--- config.mk ---
export PLATFORM = asap7
export DESIGN_NAME = pipeline_hazard_ctrl_flat
export DESIGN_NICKNAME = d
export VERILOG_FILES = /design/src/rtl/pipeline_hazard_ctrl_pkg.sv /design/src/rtl/pipeline_hazard_ctrl_if.sv /design/src/rtl/pipeline_hazard_ctrl_sat_counter.sv /design/src/rtl/pipeline_hazard_ctrl.sv /design/src/flat_wrapper.sv
export SDC_FILE = /design/constraint.sdc
export NUM_CORES = 1
export LEC_CHECK = 0
export ABC_AREA = 0
export BUFFER_PORTS_ARGS = -buffer_cell BUFx2_ASAP7_75t_R
export CAP_MARGIN = 5
export CORE_MARGIN = 1
export CORE_UTILIZATION = 60
export CORNER = BC
export CTS_CLUSTER_DIAMETER = 30
export DETAILED_ROUTE_END_ITERATION = 6
export GPL_ROUTABILITY_DRIVEN = 0
export PLACE_DENSITY = 0.95
export SYNTH_ARGS = -nofsm -noshare
export SYNTH_HDL_FRONTEND = slang
export SYNTH_SLANG_ARGS = --single-unit
--- constraint.sdc ---
# times in ps, capacitances in fF
create_clock -name i_clk -period 680 [get_ports i_clk]
set_input_delay 204 -clock i_clk [delete_from_list [all_inputs] [get_ports i_clk]]
set_output_delay 204 -clock i_clk [all_outputs]
set_load 2 [all_outputs]
--- src/rtl/pipeline_hazard_ctrl_pkg.sv ---
// Shared types for the RV32I pipeline hazard controller: FSM states,
// the x0 register index and the per-stage enable/flush bundle.
package hazard_pkg;

    typedef enum logic [1:0] {
        S_RUN      = 2'd0,
        S_MEM_WAIT = 2'd1,
        S_ERR      = 2'd2
    } state_t;

    localparam logic [4:0] REG_X0 = 5'd0;

    typedef struct packed {
        logic pc_en;
        logic if_id_en;
        logic id_ex_en;
        logic ex_mem_en;
        logic mem_wb_en;
        logic if_id_flush;
        logic id_ex_flush;
        logic mem_wb_flush;
    } stage_ctrl_t;

    // Canned control patterns, one per arbitration outcome.
    localparam stage_ctrl_t CTRL_NORMAL  = stage_ctrl_t'(8'b11111_000);
    localparam stage_ctrl_t CTRL_FREEZE  = stage_ctrl_t'(8'b00000_000);
    localparam stage_ctrl_t CTRL_MEMWAIT = stage_ctrl_t'(8'b00001_001);
    localparam stage_ctrl_t CTRL_MISPRED = stage_ctrl_t'(8'b11111_110);
    localparam stage_ctrl_t CTRL_LOADUSE = stage_ctrl_t'(8'b00111_010);

endpackage

--- src/rtl/pipeline_hazard_ctrl_if.sv ---
// Hazard request inputs and stage control outputs of the hazard controller.
// No handshake: inputs are sampled every cycle, outputs are valid every cycle.
interface pipeline_hazard_ctrl_if #(
    parameter int CNT_W = 32
);
    import hazard_pkg::*;

    logic [4:0]       i_id_rs1;
    logic [4:0]       i_id_rs2;
    logic [4:0]       i_ex_rd;
    logic             i_ex_read;
    logic             i_ex_mispredict;
    logic             i_mem_req;
    logic             i_mem_ack;
    logic             o_pc_enable;
    logic             o_if_id_enable;
    logic             o_id_ex_enable;
    logic             o_ex_mem_enable;
    logic             o_mem_wb_enable;
    logic             o_if_id_flush;
    logic             o_id_ex_flush;
    logic             o_mem_wb_flush;
    logic             o_mem_timeout;
    logic [CNT_W-1:0] o_stall_cycles;
    logic [CNT_W-1:0] o_flush_count;
    state_t           state_dbg;

    modport master (
        output i_id_rs1, i_id_rs2, i_ex_rd, i_ex_read, i_ex_mispredict,
               i_mem_req, i_mem_ack,
        input  o_pc_enable, o_if_id_enable, o_id_ex_enable, o_ex_mem_enable,
               o_mem_wb_enable, o_if_id_flush, o_id_ex_flush, o_mem_wb_flush,
               o_mem_timeout, o_stall_cycles, o_flush_count, state_dbg
    );

    modport slave (
        input  i_id_rs1, i_id_rs2, i_ex_rd, i_ex_read, i_ex_mispredict,
               i_mem_req, i_mem_ack,
        output o_pc_enable, o_if_id_enable, o_id_ex_enable, o_ex_mem_enable,
               o_mem_wb_enable, o_if_id_flush, o_id_ex_flush, o_mem_wb_flush,
               o_mem_timeout, o_stall_cycles, o_flush_count, state_dbg
    );

endinterface

--- src/rtl/pipeline_hazard_ctrl_sat_counter.sv ---
// Saturating up-counter used for the stall and flush performance counters.
module sat_counter #(
    parameter int W = 32
) (
    input  logic         i_clk,
    input  logic         i_reset,
    input  logic         i_inc,
    output logic [W-1:0] o_count
);
    localparam logic [W-1:0] ONE = W'(1);

    logic [W-1:0] count;

    always_ff @(posedge i_clk) begin
        if (!i_reset) begin
            count <= '0;
        end else if (i_inc && (count != '1)) begin
            count <= count + ONE;
        end
    end

    assign o_count = count;

endmodule

--- src/rtl/pipeline_hazard_ctrl.sv ---
// Stall/flush scheduler for a 5-stage RV32I pipeline: arbitrates load-use,
// EX mispredict and multi-cycle MEM waits into per-stage enables/flushes.
module pipeline_hazard_ctrl
    import hazard_pkg::*;
#(
    parameter int CNT_W    = 32,
    parameter int MAX_WAIT = 16
) (
    input logic                  i_clk,
    input logic                  i_reset,
    pipeline_hazard_ctrl_if.slave bus
);

    state_t      state;
    logic [7:0]  wait_cnt;
    logic        timeout;
    logic        load_use;
    logic        mem_wait;
    logic        mispred_win;
    logic        stall_inc;
    stage_ctrl_t ctrl;

    always_comb begin
        load_use = bus.i_ex_read && (bus.i_ex_rd != REG_X0) &&
                   ((bus.i_ex_rd == bus.i_id_rs1) || (bus.i_ex_rd == bus.i_id_rs2));
        mem_wait = ((state == S_RUN) && bus.i_mem_req && !bus.i_mem_ack) ||
                   ((state == S_MEM_WAIT) && !bus.i_mem_ack);
    end

    // Priority: frozen error > memory wait > mispredict > load-use > normal.
    always_comb begin
        ctrl        = CTRL_NORMAL;
        mispred_win = 1'b0;
        if (!i_reset) begin
            ctrl = CTRL_NORMAL;
        end else if (state == S_ERR) begin
            ctrl = CTRL_FREEZE;
        end else if (mem_wait) begin
            ctrl = CTRL_MEMWAIT;
        end else if (bus.i_ex_mispredict) begin
            ctrl        = CTRL_MISPRED;
            mispred_win = 1'b1;
        end else if (load_use) begin
            ctrl = CTRL_LOADUSE;
        end
    end

    // wait_cnt holds the number of wait cycles already spent in this access.
    always_ff @(posedge i_clk) begin
        if (!i_reset) begin
            state    <= S_RUN;
            wait_cnt <= 8'd0;
            timeout  <= 1'b0;
        end else begin
            case (state)
                S_RUN: begin
                    if (bus.i_mem_req && !bus.i_mem_ack) begin
                        if (MAX_WAIT <= 1) begin
                            state   <= S_ERR;
                            timeout <= 1'b1;
                        end else begin
                            state    <= S_MEM_WAIT;
                            wait_cnt <= 8'd1;
                        end
                    end
                end
                S_MEM_WAIT: begin
                    if (bus.i_mem_ack) begin
                        state    <= S_RUN;
                        wait_cnt <= 8'd0;
                    end else if (({1'b0, wait_cnt} + 9'd1) >= 9'(MAX_WAIT)) begin
                        state   <= S_ERR;
                        timeout <= 1'b1;
                    end else begin
                        wait_cnt <= wait_cnt + 8'd1;
                    end
                end
                default: state <= S_ERR;
            endcase
        end
    end

    assign stall_inc = !ctrl.pc_en;

    sat_counter #(.W(CNT_W)) u_stall_cnt (
        .i_clk   (i_clk),
        .i_reset (i_reset),
        .i_inc   (stall_inc),
        .o_count (bus.o_stall_cycles)
    );

    sat_counter #(.W(CNT_W)) u_flush_cnt (
        .i_clk   (i_clk),
        .i_reset (i_reset),
        .i_inc   (mispred_win),
        .o_count (bus.o_flush_count)
    );

    assign bus.o_pc_enable     = ctrl.pc_en;
    assign bus.o_if_id_enable  = ctrl.if_id_en;
    assign bus.o_id_ex_enable  = ctrl.id_ex_en;
    assign bus.o_ex_mem_enable = ctrl.ex_mem_en;
    assign bus.o_mem_wb_enable = ctrl.mem_wb_en;
    assign bus.o_if_id_flush   = ctrl.if_id_flush;
    assign bus.o_id_ex_flush   = ctrl.id_ex_flush;
    assign bus.o_mem_wb_flush  = ctrl.mem_wb_flush;
    assign bus.o_mem_timeout   = timeout;
    assign bus.state_dbg       = state;

endmodule

--- src/flat_wrapper.sv ---
// flat-port wrapper written by rule: the top's interface ports become plain ports
module pipeline_hazard_ctrl_flat import hazard_pkg::*;
#(
    parameter int CNT_W    = 32,
    parameter int MAX_WAIT = 16
)
  (i_clk, i_reset, bus_i_id_rs1, bus_i_id_rs2, bus_i_ex_rd, bus_i_ex_read, bus_i_ex_mispredict, bus_i_mem_req, bus_i_mem_ack, bus_o_pc_enable, bus_o_if_id_enable, bus_o_id_ex_enable, bus_o_ex_mem_enable, bus_o_mem_wb_enable, bus_o_if_id_flush, bus_o_id_ex_flush, bus_o_mem_wb_flush, bus_o_mem_timeout, bus_o_stall_cycles, bus_o_flush_count, bus_state_dbg);
  pipeline_hazard_ctrl_if #(.CNT_W(CNT_W)) bus_i ();
  input logic i_clk;
  input logic i_reset;
  input wire logic [$bits(bus_i.i_id_rs1)-1:0] bus_i_id_rs1;
  input wire logic [$bits(bus_i.i_id_rs2)-1:0] bus_i_id_rs2;
  input wire logic [$bits(bus_i.i_ex_rd)-1:0] bus_i_ex_rd;
  input wire logic [$bits(bus_i.i_ex_read)-1:0] bus_i_ex_read;
  input wire logic [$bits(bus_i.i_ex_mispredict)-1:0] bus_i_ex_mispredict;
  input wire logic [$bits(bus_i.i_mem_req)-1:0] bus_i_mem_req;
  input wire logic [$bits(bus_i.i_mem_ack)-1:0] bus_i_mem_ack;
  output wire logic [$bits(bus_i.o_pc_enable)-1:0] bus_o_pc_enable;
  output wire logic [$bits(bus_i.o_if_id_enable)-1:0] bus_o_if_id_enable;
  output wire logic [$bits(bus_i.o_id_ex_enable)-1:0] bus_o_id_ex_enable;
  output wire logic [$bits(bus_i.o_ex_mem_enable)-1:0] bus_o_ex_mem_enable;
  output wire logic [$bits(bus_i.o_mem_wb_enable)-1:0] bus_o_mem_wb_enable;
  output wire logic [$bits(bus_i.o_if_id_flush)-1:0] bus_o_if_id_flush;
  output wire logic [$bits(bus_i.o_id_ex_flush)-1:0] bus_o_id_ex_flush;
  output wire logic [$bits(bus_i.o_mem_wb_flush)-1:0] bus_o_mem_wb_flush;
  output wire logic [$bits(bus_i.o_mem_timeout)-1:0] bus_o_mem_timeout;
  output wire logic [$bits(bus_i.o_stall_cycles)-1:0] bus_o_stall_cycles;
  output wire logic [$bits(bus_i.o_flush_count)-1:0] bus_o_flush_count;
  output wire logic [$bits(bus_i.state_dbg)-1:0] bus_state_dbg;
  assign bus_i.i_id_rs1 = bus_i_id_rs1;
  assign bus_i.i_id_rs2 = bus_i_id_rs2;
  assign bus_i.i_ex_rd = bus_i_ex_rd;
  assign bus_i.i_ex_read = bus_i_ex_read;
  assign bus_i.i_ex_mispredict = bus_i_ex_mispredict;
  assign bus_i.i_mem_req = bus_i_mem_req;
  assign bus_i.i_mem_ack = bus_i_mem_ack;
  assign bus_o_pc_enable = bus_i.o_pc_enable;
  assign bus_o_if_id_enable = bus_i.o_if_id_enable;
  assign bus_o_id_ex_enable = bus_i.o_id_ex_enable;
  assign bus_o_ex_mem_enable = bus_i.o_ex_mem_enable;
  assign bus_o_mem_wb_enable = bus_i.o_mem_wb_enable;
  assign bus_o_if_id_flush = bus_i.o_if_id_flush;
  assign bus_o_id_ex_flush = bus_i.o_id_ex_flush;
  assign bus_o_mem_wb_flush = bus_i.o_mem_wb_flush;
  assign bus_o_mem_timeout = bus_i.o_mem_timeout;
  assign bus_o_stall_cycles = bus_i.o_stall_cycles;
  assign bus_o_flush_count = bus_i.o_flush_count;
  assign bus_state_dbg = bus_i.state_dbg;
  pipeline_hazard_ctrl #(.CNT_W(CNT_W), .MAX_WAIT(MAX_WAIT)) u_core (.i_clk(i_clk), .i_reset(i_reset), .bus(bus_i));
endmodule
* Yosys cells after proc, flatten, opt, wreduce, memory -nomap -nowiden *
Index checks and enable logic that the tools add are counted.
W data, S select, Z words.

storage, ports and cells
  flip-flop bits (word level) = 75
  bits in latches = 0
  bits in writable memories = 0
  bits in read-only memories = 0
  logic and storage cells = 55
  memories = 0

cells by class
  add/sub/neg operators = 4
  multipliers = 0
  div/mod/pow operators = 0
  magnitude comparators = 1
  equal/unequal tests = 9
  shifts and indexed selects = 0
  mux-type cells = 17
  bitwise gates (word level) = 1
  reductions and logical operators = 18

operator list
  cell                     count
  $add A32 B1 Y32 const B  2
  $mux W8                  8
  $ne A32 B32 Y1 const B   2
  $pmux W8 S2              1
  $eq A5 B5 Y1             2
  $add A8 B1 Y9 const B    1
  $ge A9 B5 Y1 const B     1
  $add A8 B1 Y8 const B    1
  $logic_and A1 B1 Y1      8
  $mux W2                  3
  $ne A3 B3 Y1 const B     2
  $reduce_and A3 Y1        2
  $reduce_bool A5 Y1       1
  $mux W1                  4
  $pmux W2 S2              1
  $eq A2 B1 Y1 const B     1
  $eq A2 B2 Y1 const B     1
  $logic_not A1 Y1         2
  $logic_not A2 Y1         1
  $logic_or A1 B1 Y1       2
  $ne A2 B2 Y1 const B     1
  $reduce_and A2 Y1        1
  $reduce_bool A2 Y1       1
  $not A1 Y1               1

* Logic depth before layout (Yosys ltp) *
Gate-level depths: netlist of run 1.

  depth in word-level cells = 10
  depth in mapped cells = 9
  gate-level depth less buffers = 6

* Hierarchy *
Synthesis of run 1 repeated with hierarchy kept, for this count alone.

second synthesis, totals
  cells, all modules = 532
  area total of the unflattened synthesis = 66.397 um^2

by module, submodules not included
  module                times used  cells each  area each (um^2)  seq. area each (um^2)
  sat_counter           2           218         27.425            9.331
  pipeline_hazard_ctrl  1           96          11.547            3.208

* Least setup slack after synthesis of run 1 *
Ideal clock, no wire load.

  path type = input to output
  start = input bus_i_id_rs1[0]
  end = output bus_o_pc_enable
  arrival time = 321.3 ps
  required time = 476.0 ps
  setup slack = 154.7 ps
  stages = 5
  buffers on the path = 1
  cell sequence = XOR2x2 -> OR5x1 -> AO211x2 -> AND2x2 -> BUFx2

between the ends
  cells in the longest elaborated chain, start to end = 8

ends and longest elaborated chain
  element              line                        text
  start: declaration   flat_wrapper.sv:11          input wire logic [$bits(bus_i.i_id_rs1)-1:0] bus_i_id_rs1;
  $eq A5 B5 Y1         pipeline_hazard_ctrl.sv:25  ((bus.i_ex_rd == bus.i_id_rs1) || (bus.i_ex_rd == bus.i_id_rs2));
  $logic_or A1 B1 Y1   pipeline_hazard_ctrl.sv:25
  $logic_and A1 B1 Y1  pipeline_hazard_ctrl.sv:24  load_use = bus.i_ex_read && (bus.i_ex_rd != REG_X0) &&
  $mux W8              pipeline_hazard_ctrl.sv:43  end else if (load_use) begin
  $mux W8              pipeline_hazard_ctrl.sv:40  end else if (bus.i_ex_mispredict) begin
  $mux W8              pipeline_hazard_ctrl.sv:38  end else if (mem_wait) begin
  $mux W8              pipeline_hazard_ctrl.sv:36  end else if (state == S_ERR) begin
  $mux W8              pipeline_hazard_ctrl.sv:34  if (!i_reset) begin
  end: declaration     flat_wrapper.sv:18          output wire logic [$bits(bus_i.o_pc_enable)-1:0] bus_o_pc_enable;

Every way passes these cells.

* Worst setup path after layout of run 1 *
  start = input i_reset
  end = output bus_o_if_id_enable

between the ends
  cells in the longest elaborated chain, start to end = 1

ends and longest elaborated chain
  element             line                        text
  start: declaration  flat_wrapper.sv:10          input logic i_reset;
  $mux W8             pipeline_hazard_ctrl.sv:34
  end: declaration    flat_wrapper.sv:19          output wire logic [$bits(bus_i.o_if_id_enable)-1:0] bus_o_if_id_enable;

Every way passes these cells.

==> results of run 1 <==
-- worst max-delay path, stage by stage --
cell and delay (ps):
BUFx2 13, INVx1 39, OR2x2 29, AO211x2 22, AND2x2 23, BUFx2 19
-- layer usage --
| layer | global-route usage (%) | vias to the layer above |
|---|---|---|
| M5 | 4.307 | 0 |
| M1 | - | 1766 |
| M6 | 0 | 0 |
| M3 | 19.99 | 323 |
| M7 | 0 | - |
| M2 | 21.57 | 2360 |
| M4 | 3.809 | 80 |
-- area by class of cell --
cell class	count	area [µm²]	area share, %
timing repair buffer	96	7.013	10.58
tap	72	2.100	3.166
clock inverter	1	0.07290	0.1099
inverter	76	3.339	5.035
multi-input combinational	291	30.65	46.22
sequential	75	21.87	32.98
clock buffer	14	1.268	1.913
-- kinds of logic (layout without fill, tap and decap cells) --
family,Yosys count,after routing,synth area share (%)
XOR/XNOR,17,17,4.696
AND/OR/NAND/NOR,178,178,28.91
AO/OA/AOI/OAI,96,96,19.19
flip-flops,75,75,37.67
buffers and inverters,100,187,9.543
-- cells in the mapped netlist (5+ instances only) --
cell | count | area share, %
INVx1 | 75 | 5.7
DFFHQNx1 | 75 | 38
OA21x2 | 14 | 2.5
XOR2x2 | 10 | 2.8
AOI211x1 | 5 | 1.5
NOR2x1 | 16 | 2.4
OAI21x1 | 28 | 5.6
AND3x1 | 33 | 5.0
OR4x1 | 29 | 5.1
AND2x2 | 14 | 2.1
OA211x2 | 22 | 4.4
OR2x2 | 13 | 2.0
OR3x1 | 31 | 4.7
AOI21x1 | 8 | 1.6
BUFx2 | 17 | 2.1
OR5x1 | 11 | 2.2
NAND2x1 | 19 | 2.9
XNOR2x2 | 7 | 1.9
AO21x1 | 15 | 2.3
-- layout by cell type, fill, tap and decap left out, types with 2 or more instances in the layout --
cell      count
AO211x2       2
OR3x1        31
BUFx4f        2
AND2x2       14
BUFx2       106
XNOR2x2       7
XOR2x2       10
OA21x2       14
NOR3x1        2
AND4x1        4
AND3x1       33
OR2x2        13
AOI21x1       8
INVx1        75
OR4x2         2
OA211x2      22
OAI21x1      28
OR3x4         3
OR5x1        11
NAND2x1      19
OR4x1        29
DFFHQNx1     75
AOI211x1      5
NOR2x1       16
AO21x1       15
-- state kept, by name, indices dropped and copies added (netlist names) --
signal,count
u_core.u_stall_cnt.o_count,32
u_core.wait_cnt,8
u_core.bus.state_dbg,2
u_core.u_flush_cnt.o_count,32
u_core.bus.o_mem_timeout,1
-- where the power goes --
part / switching [µW] / internal [µW] / total, µW
registers: 1.50 / 166 / 167
clock network: 56.2 / 39.0 / 95.2
logic: 13.2 / 10.4 / 23.7
-- through the flow --
step	hold slack, ps	utilization (%)
global route	40.06	69.80
global placement	36.12	68.39
floorplan	35.16	-
CTS	38.64	69.80
detailed placement	36.46	68.39
finish	38.10	69.80
-- worst max path at each step --
stage                          from                  to  slack, ps  cells past startpoint
floorplan           bus_i_id_rs1[0]     bus_o_pc_enable        155                      5
global placement            i_reset  bus_o_if_id_enable        127                      6
detailed placement          i_reset  bus_o_if_id_enable        123                      6
CTS                         i_reset  bus_o_if_id_enable        123                      6
global route                i_reset     bus_o_pc_enable        118                      6
finish                      i_reset  bus_o_if_id_enable        122                      6
==> impl_metrics.yaml, run 1 <==
timing:
  finalCriticalPeriod_ps: 558.3
  min_period_over_period_pct: 82.11
  max_freq_mhz: 1791
  slew_viol_final: 0
  timing.slew.headroom_pct: 55.82
  setup_viol: 0
  fin_worst_skew_ps: 3.792
  rsz0062_at_grt: "no"
  worstMarginPinSlew_ps: 141.4
  finalSetupTns_ps: 0
  setup_slack_ps: 121.7
  finalHoldViolations: 0
detailed_routing:
  wl_m3_um: 553
  vias: 4529
  wl_m2_um: 389
  drt_iter0_markers: 102
  drc: 0
  drtAntennaViolNets: 0
  wire_per_inst_um: 1.845
  top_layer_used: "M5"
  wl_m4_um: 142
  avgViaCountPerCell: 7.246
  drtPass1Iterations: 4
  wirelength_um: 1153
clocking:
  clock_latency_ps: 46
  cts_resized: 0
  cts_tree: "built"
  htreeDepth: 3
  numClockSinks: 75
  numCtsBuffers: 9
  clk_pin_slew_ps: 25
  cts_setup_buffers: 0
  cts_hold_buffers: 0
  cts_buffer_depth: 2
  ctsRootBufferMaster: "BUFx2"
critical_path:
  crit_path_end_kind: "primary output"
  worst-path-max-fanout: 12
  ff2ff_setup_slack_ps: 391
  path_class: "primary input to primary output"
  crit_arrival_ps: 354
  reg2reg_to: "u_core.u_stall_cnt.o_count[21]"
  r2r.worst_path.cells: 6
  reg2reg_from: "u_core.u_stall_cnt.o_count[0]"
  cp.required_ps: 476
  cp-start-kind: "primary input"
logic_synthesis:
  ys_types: 31
  ys_async_sr_fraction_pct: 0
  yosysWarnings: 1
  syn_area_um2: 58.06
  synth.avg_cell_area_um2: 0.1246
  yosysSeqAreaShare_pct: 37.67
  syn_nets: 487
  ys_ff_latch: 75
  synth_top_flop_cell: "DFFHQNx1"
  syn_inst: 466
final_layout:
  antenna_cells: 0
  syn2layout_area_growth_pct: 14.21
  design_area_um2: 66.31
  fin_nets: 570
  num-fill-cells: 454
  stdcell_count: 625
  layout-drive-gt1-share_pct: 36.17
placement:
  portBuffers: 95
  dp_hpwl_um: 880.5
  place_area_um2: 64.97
  place_inst: 610
  dp_slack_ps: 122.7
status:
  outcome: "finished clean"
grt:
  grt_max_degree: 65
  overflow: 0
  grt_first_pass_wirelength_um: 1882
  grt_use_total_pct: 10.12
  grt_pass1_vias: 4309
pwr:
  ir_drop_mv: 1.527
  leakagePower_uw: 0.04160
  total_power_uw: 286.4
  powerDensity_mw_per_mm2: 4318
worst_hold_path:
  min_to: "u_core.wait_cnt[3]"
  hold_path_depth: 1
  min_path_type: "register to register"
  min_from: "u_core.wait_cnt[3]"
flow_run:
  cap_violations: 0
die:
  die_area_um2: 140.1
  start_util_pct: 61.11
  io_pins: 96
  dieHeight_um: 11.84
  core_um2: 95.00
  chipWidth_um: 11.84
  rows: 36
(Power assumes the default switching activity.)
==> run 2: changes to the inputs <==
--- a/config.mk
+++ b/config.mk
@@ -9,12 +9,12 @@
 export BUFFER_PORTS_ARGS = -buffer_cell BUFx2_ASAP7_75t_R
 export CAP_MARGIN = 5
 export CORE_MARGIN = 1
-export CORE_UTILIZATION = 60
+export CORE_UTILIZATION = 50
 export CORNER = BC
 export CTS_CLUSTER_DIAMETER = 30
 export DETAILED_ROUTE_END_ITERATION = 6
 export GPL_ROUTABILITY_DRIVEN = 0
-export PLACE_DENSITY = 0.95
+export PLACE_DENSITY = 0.86
 export SYNTH_ARGS = -nofsm -noshare
 export SYNTH_HDL_FRONTEND = slang
 export SYNTH_SLANG_ARGS = --single-unit
==> constraint.sdc (replaced) <==
# times in ps, capacitances in fF
create_clock -name i_clk -period 510 [get_ports i_clk]
set_input_delay 153 -clock i_clk [delete_from_list [all_inputs] [get_ports i_clk]]
set_output_delay 153 -clock i_clk [all_outputs]
set_load 2 [all_outputs]
==> run 2 against run 1 <==
  * Sequential power up 34%
  * Flip-flop and latch count unchanged
  * Power up 59%
  * Largest cell class unchanged
==> impl_metrics.yaml, run 2 (synthesis gave the netlist of run 1 again) <==
status:
  outcome: "finished clean"
pwr:
  internal_power_uw: 349.6
  clkPwrFrac_pct: 43.8
  p_sw_uw: 105.2
  seqPwrFrac_pct: 49.2
  p_comb_share_pct: 7.0
  powerDensity_mw_per_mm2: 6712
  total_power_uw: 454.8
  ir_drop_mv: 3.446
  leakagePower_uw: 0.04298
  swShare_pct: 23.13
final_layout:
  num-fill-cells: 570
  layout_common_cells: "BUFx2, INVx1, DFFHQNx1"
  syn2layout_area_growth_pct: 16.72
  layout-drive-gt1-share_pct: 36.62
  regArea_um2: 21.87
  stdcell_count: 635
  design_area_um2: 67.77
  fin_nets: 573
  final_common_cell: "BUFx2"
  multi_input_area_um2: 30.65
  antenna_cells: 0
timing:
  finalHoldViolations: 0
  setup_viol: 0
  fin_worst_skew_ps: 3.464
  timing.slew.headroom_pct: 56.69
  slew_viol_final: 0
  finalCriticalPeriod_ps: 443.8
  finalSetupTns_ps: 0
  min_period_over_period_pct: 87.01
  worstMarginPinSlew_ps: 138.6
  rsz0062_at_grt: "no"
  setup_slack_ps: 66.24
  max_freq_mhz: 2253
flow_run:
  cap_violations: 0
detailed_routing:
  drtPass1Iterations: 4
  vias: 4424
  drtAntennaViolNets: 0
  wl_m4_um: 103
  wire_per_inst_um: 1.802
  wirelength_um: 1144
  drc: 0
  avgViaCountPerCell: 6.967
  wl_m2_um: 422
  wl_m3_um: 548
  drt_iter0_markers: 83
grt:
  grt_use_total_pct: 8.494
  grt_max_degree: 37
  grt_pass1_vias: 4169
  overflow: 0
  grt_first_pass_wirelength_um: 1852
clocking:
  cts_buffer_depth: 2
  clock_latency_ps: 48
  ctsRootBufferMaster: "BUFx4"
  cts_setup_buffers: 0
  clk_pin_slew_ps: 19
  htreeDepth: 3
  cts_resized: 0
  cts_hold_buffers: 0
  numCtsBuffers: 9
  cts_tree: "built"
  numClockSinks: 75
die:
  chipWidth_um: 12.78
  io_pins: 96
  rows: 39
  start_util_pct: 51.31
  die_area_um2: 163.2
  core_um2: 113.2
  dieHeight_um: 12.78
placement:
  dp_slack_ps: 67.01
  place_inst: 619
  portBuffers: 95
  dp_hpwl_um: 874.9
  place_area_um2: 65.41
critical_path:
  cp-start-kind: "primary input"
  worst-path-max-fanout: 5
  cp.required_ps: 357
  crit_path_end_kind: "primary output"
  crit_arrival_ps: 291
  path_class: "primary input to primary output"
worst_hold_path:
  min_path_type: "register to register"
==> run 2: routing by layer <==
| layer | part of all wire, % | GRT usage, % | vias to the layer above |
|---|---|---|---|
| M2 | 37 | 18.73 | 2319 |
| M5 | 6.1 | 4.113 | 0 |
| M1 | - | - | 1773 |
| M3 | 48 | 16.49 | 258 |
| M7 | 0 | 0 | - |
| M6 | 0 | 0 | 0 |
| M4 | 9.0 | 2.405 | 74 |
==> run 2: cell type report <==
type | instances | area share (%)
Sequential cell | 75 | 32.27
Clock inverter | 3 | 0.3873
Timing Repair Buffer | 99 | 10.74
Multi-Input combinational cell | 291 | 45.22
Clock buffer | 13 | 3.098
Inverter | 76 | 4.927
Tap cell | 78 | 3.356
==> run 2: stage by stage <==
stage               hold slack [ps]  utilization, %
detailed placement            36.31           57.80
floorplan                     35.16               -
CTS                           36.36           59.89
global placement              36.29           57.80
global route                  37.91           59.89
finish                        36.18           59.89
==> run 2: path summary, 6_finish.rpt <==
| path | startpoint | to | slack [ps] | cells after the start |
|---|---|---|---|---|
| worst max-delay path | bus_i_ex_rd[1] | bus_o_if_id_enable | 66 | 6 |
| worst max register to register | u_core.u_stall_cnt.o_count[0] | u_core.u_stall_cnt.o_count[24] | 221 | 6 |
| worst min register to register | u_core.wait_cnt[3] | u_core.wait_cnt[3] | 36 | 1 |
| worst min-delay path | u_core.wait_cnt[3] | u_core.wait_cnt[3] | 36 | 1 |
==> run 2: power by group through the flow <==
stage / sequential (µW) / combinational [µW] / clock (µW)
floorplan: 232 / 26.8 / 0
global placement: 232 / 31.5 / 0
detailed placement: 232 / 31.8 / 0
CTS: 224 / 32.0 / 200
global route: 224 / 33.3 / 206
finish: 224 / 31.9 / 199
==> run 2: worst max-delay path, stage by stage <==
cell     delay [ps]
BUFx2            14
XOR2x2           19
OR5x1            38
AO211x2          24
AND2x2           22
BUFx2            18
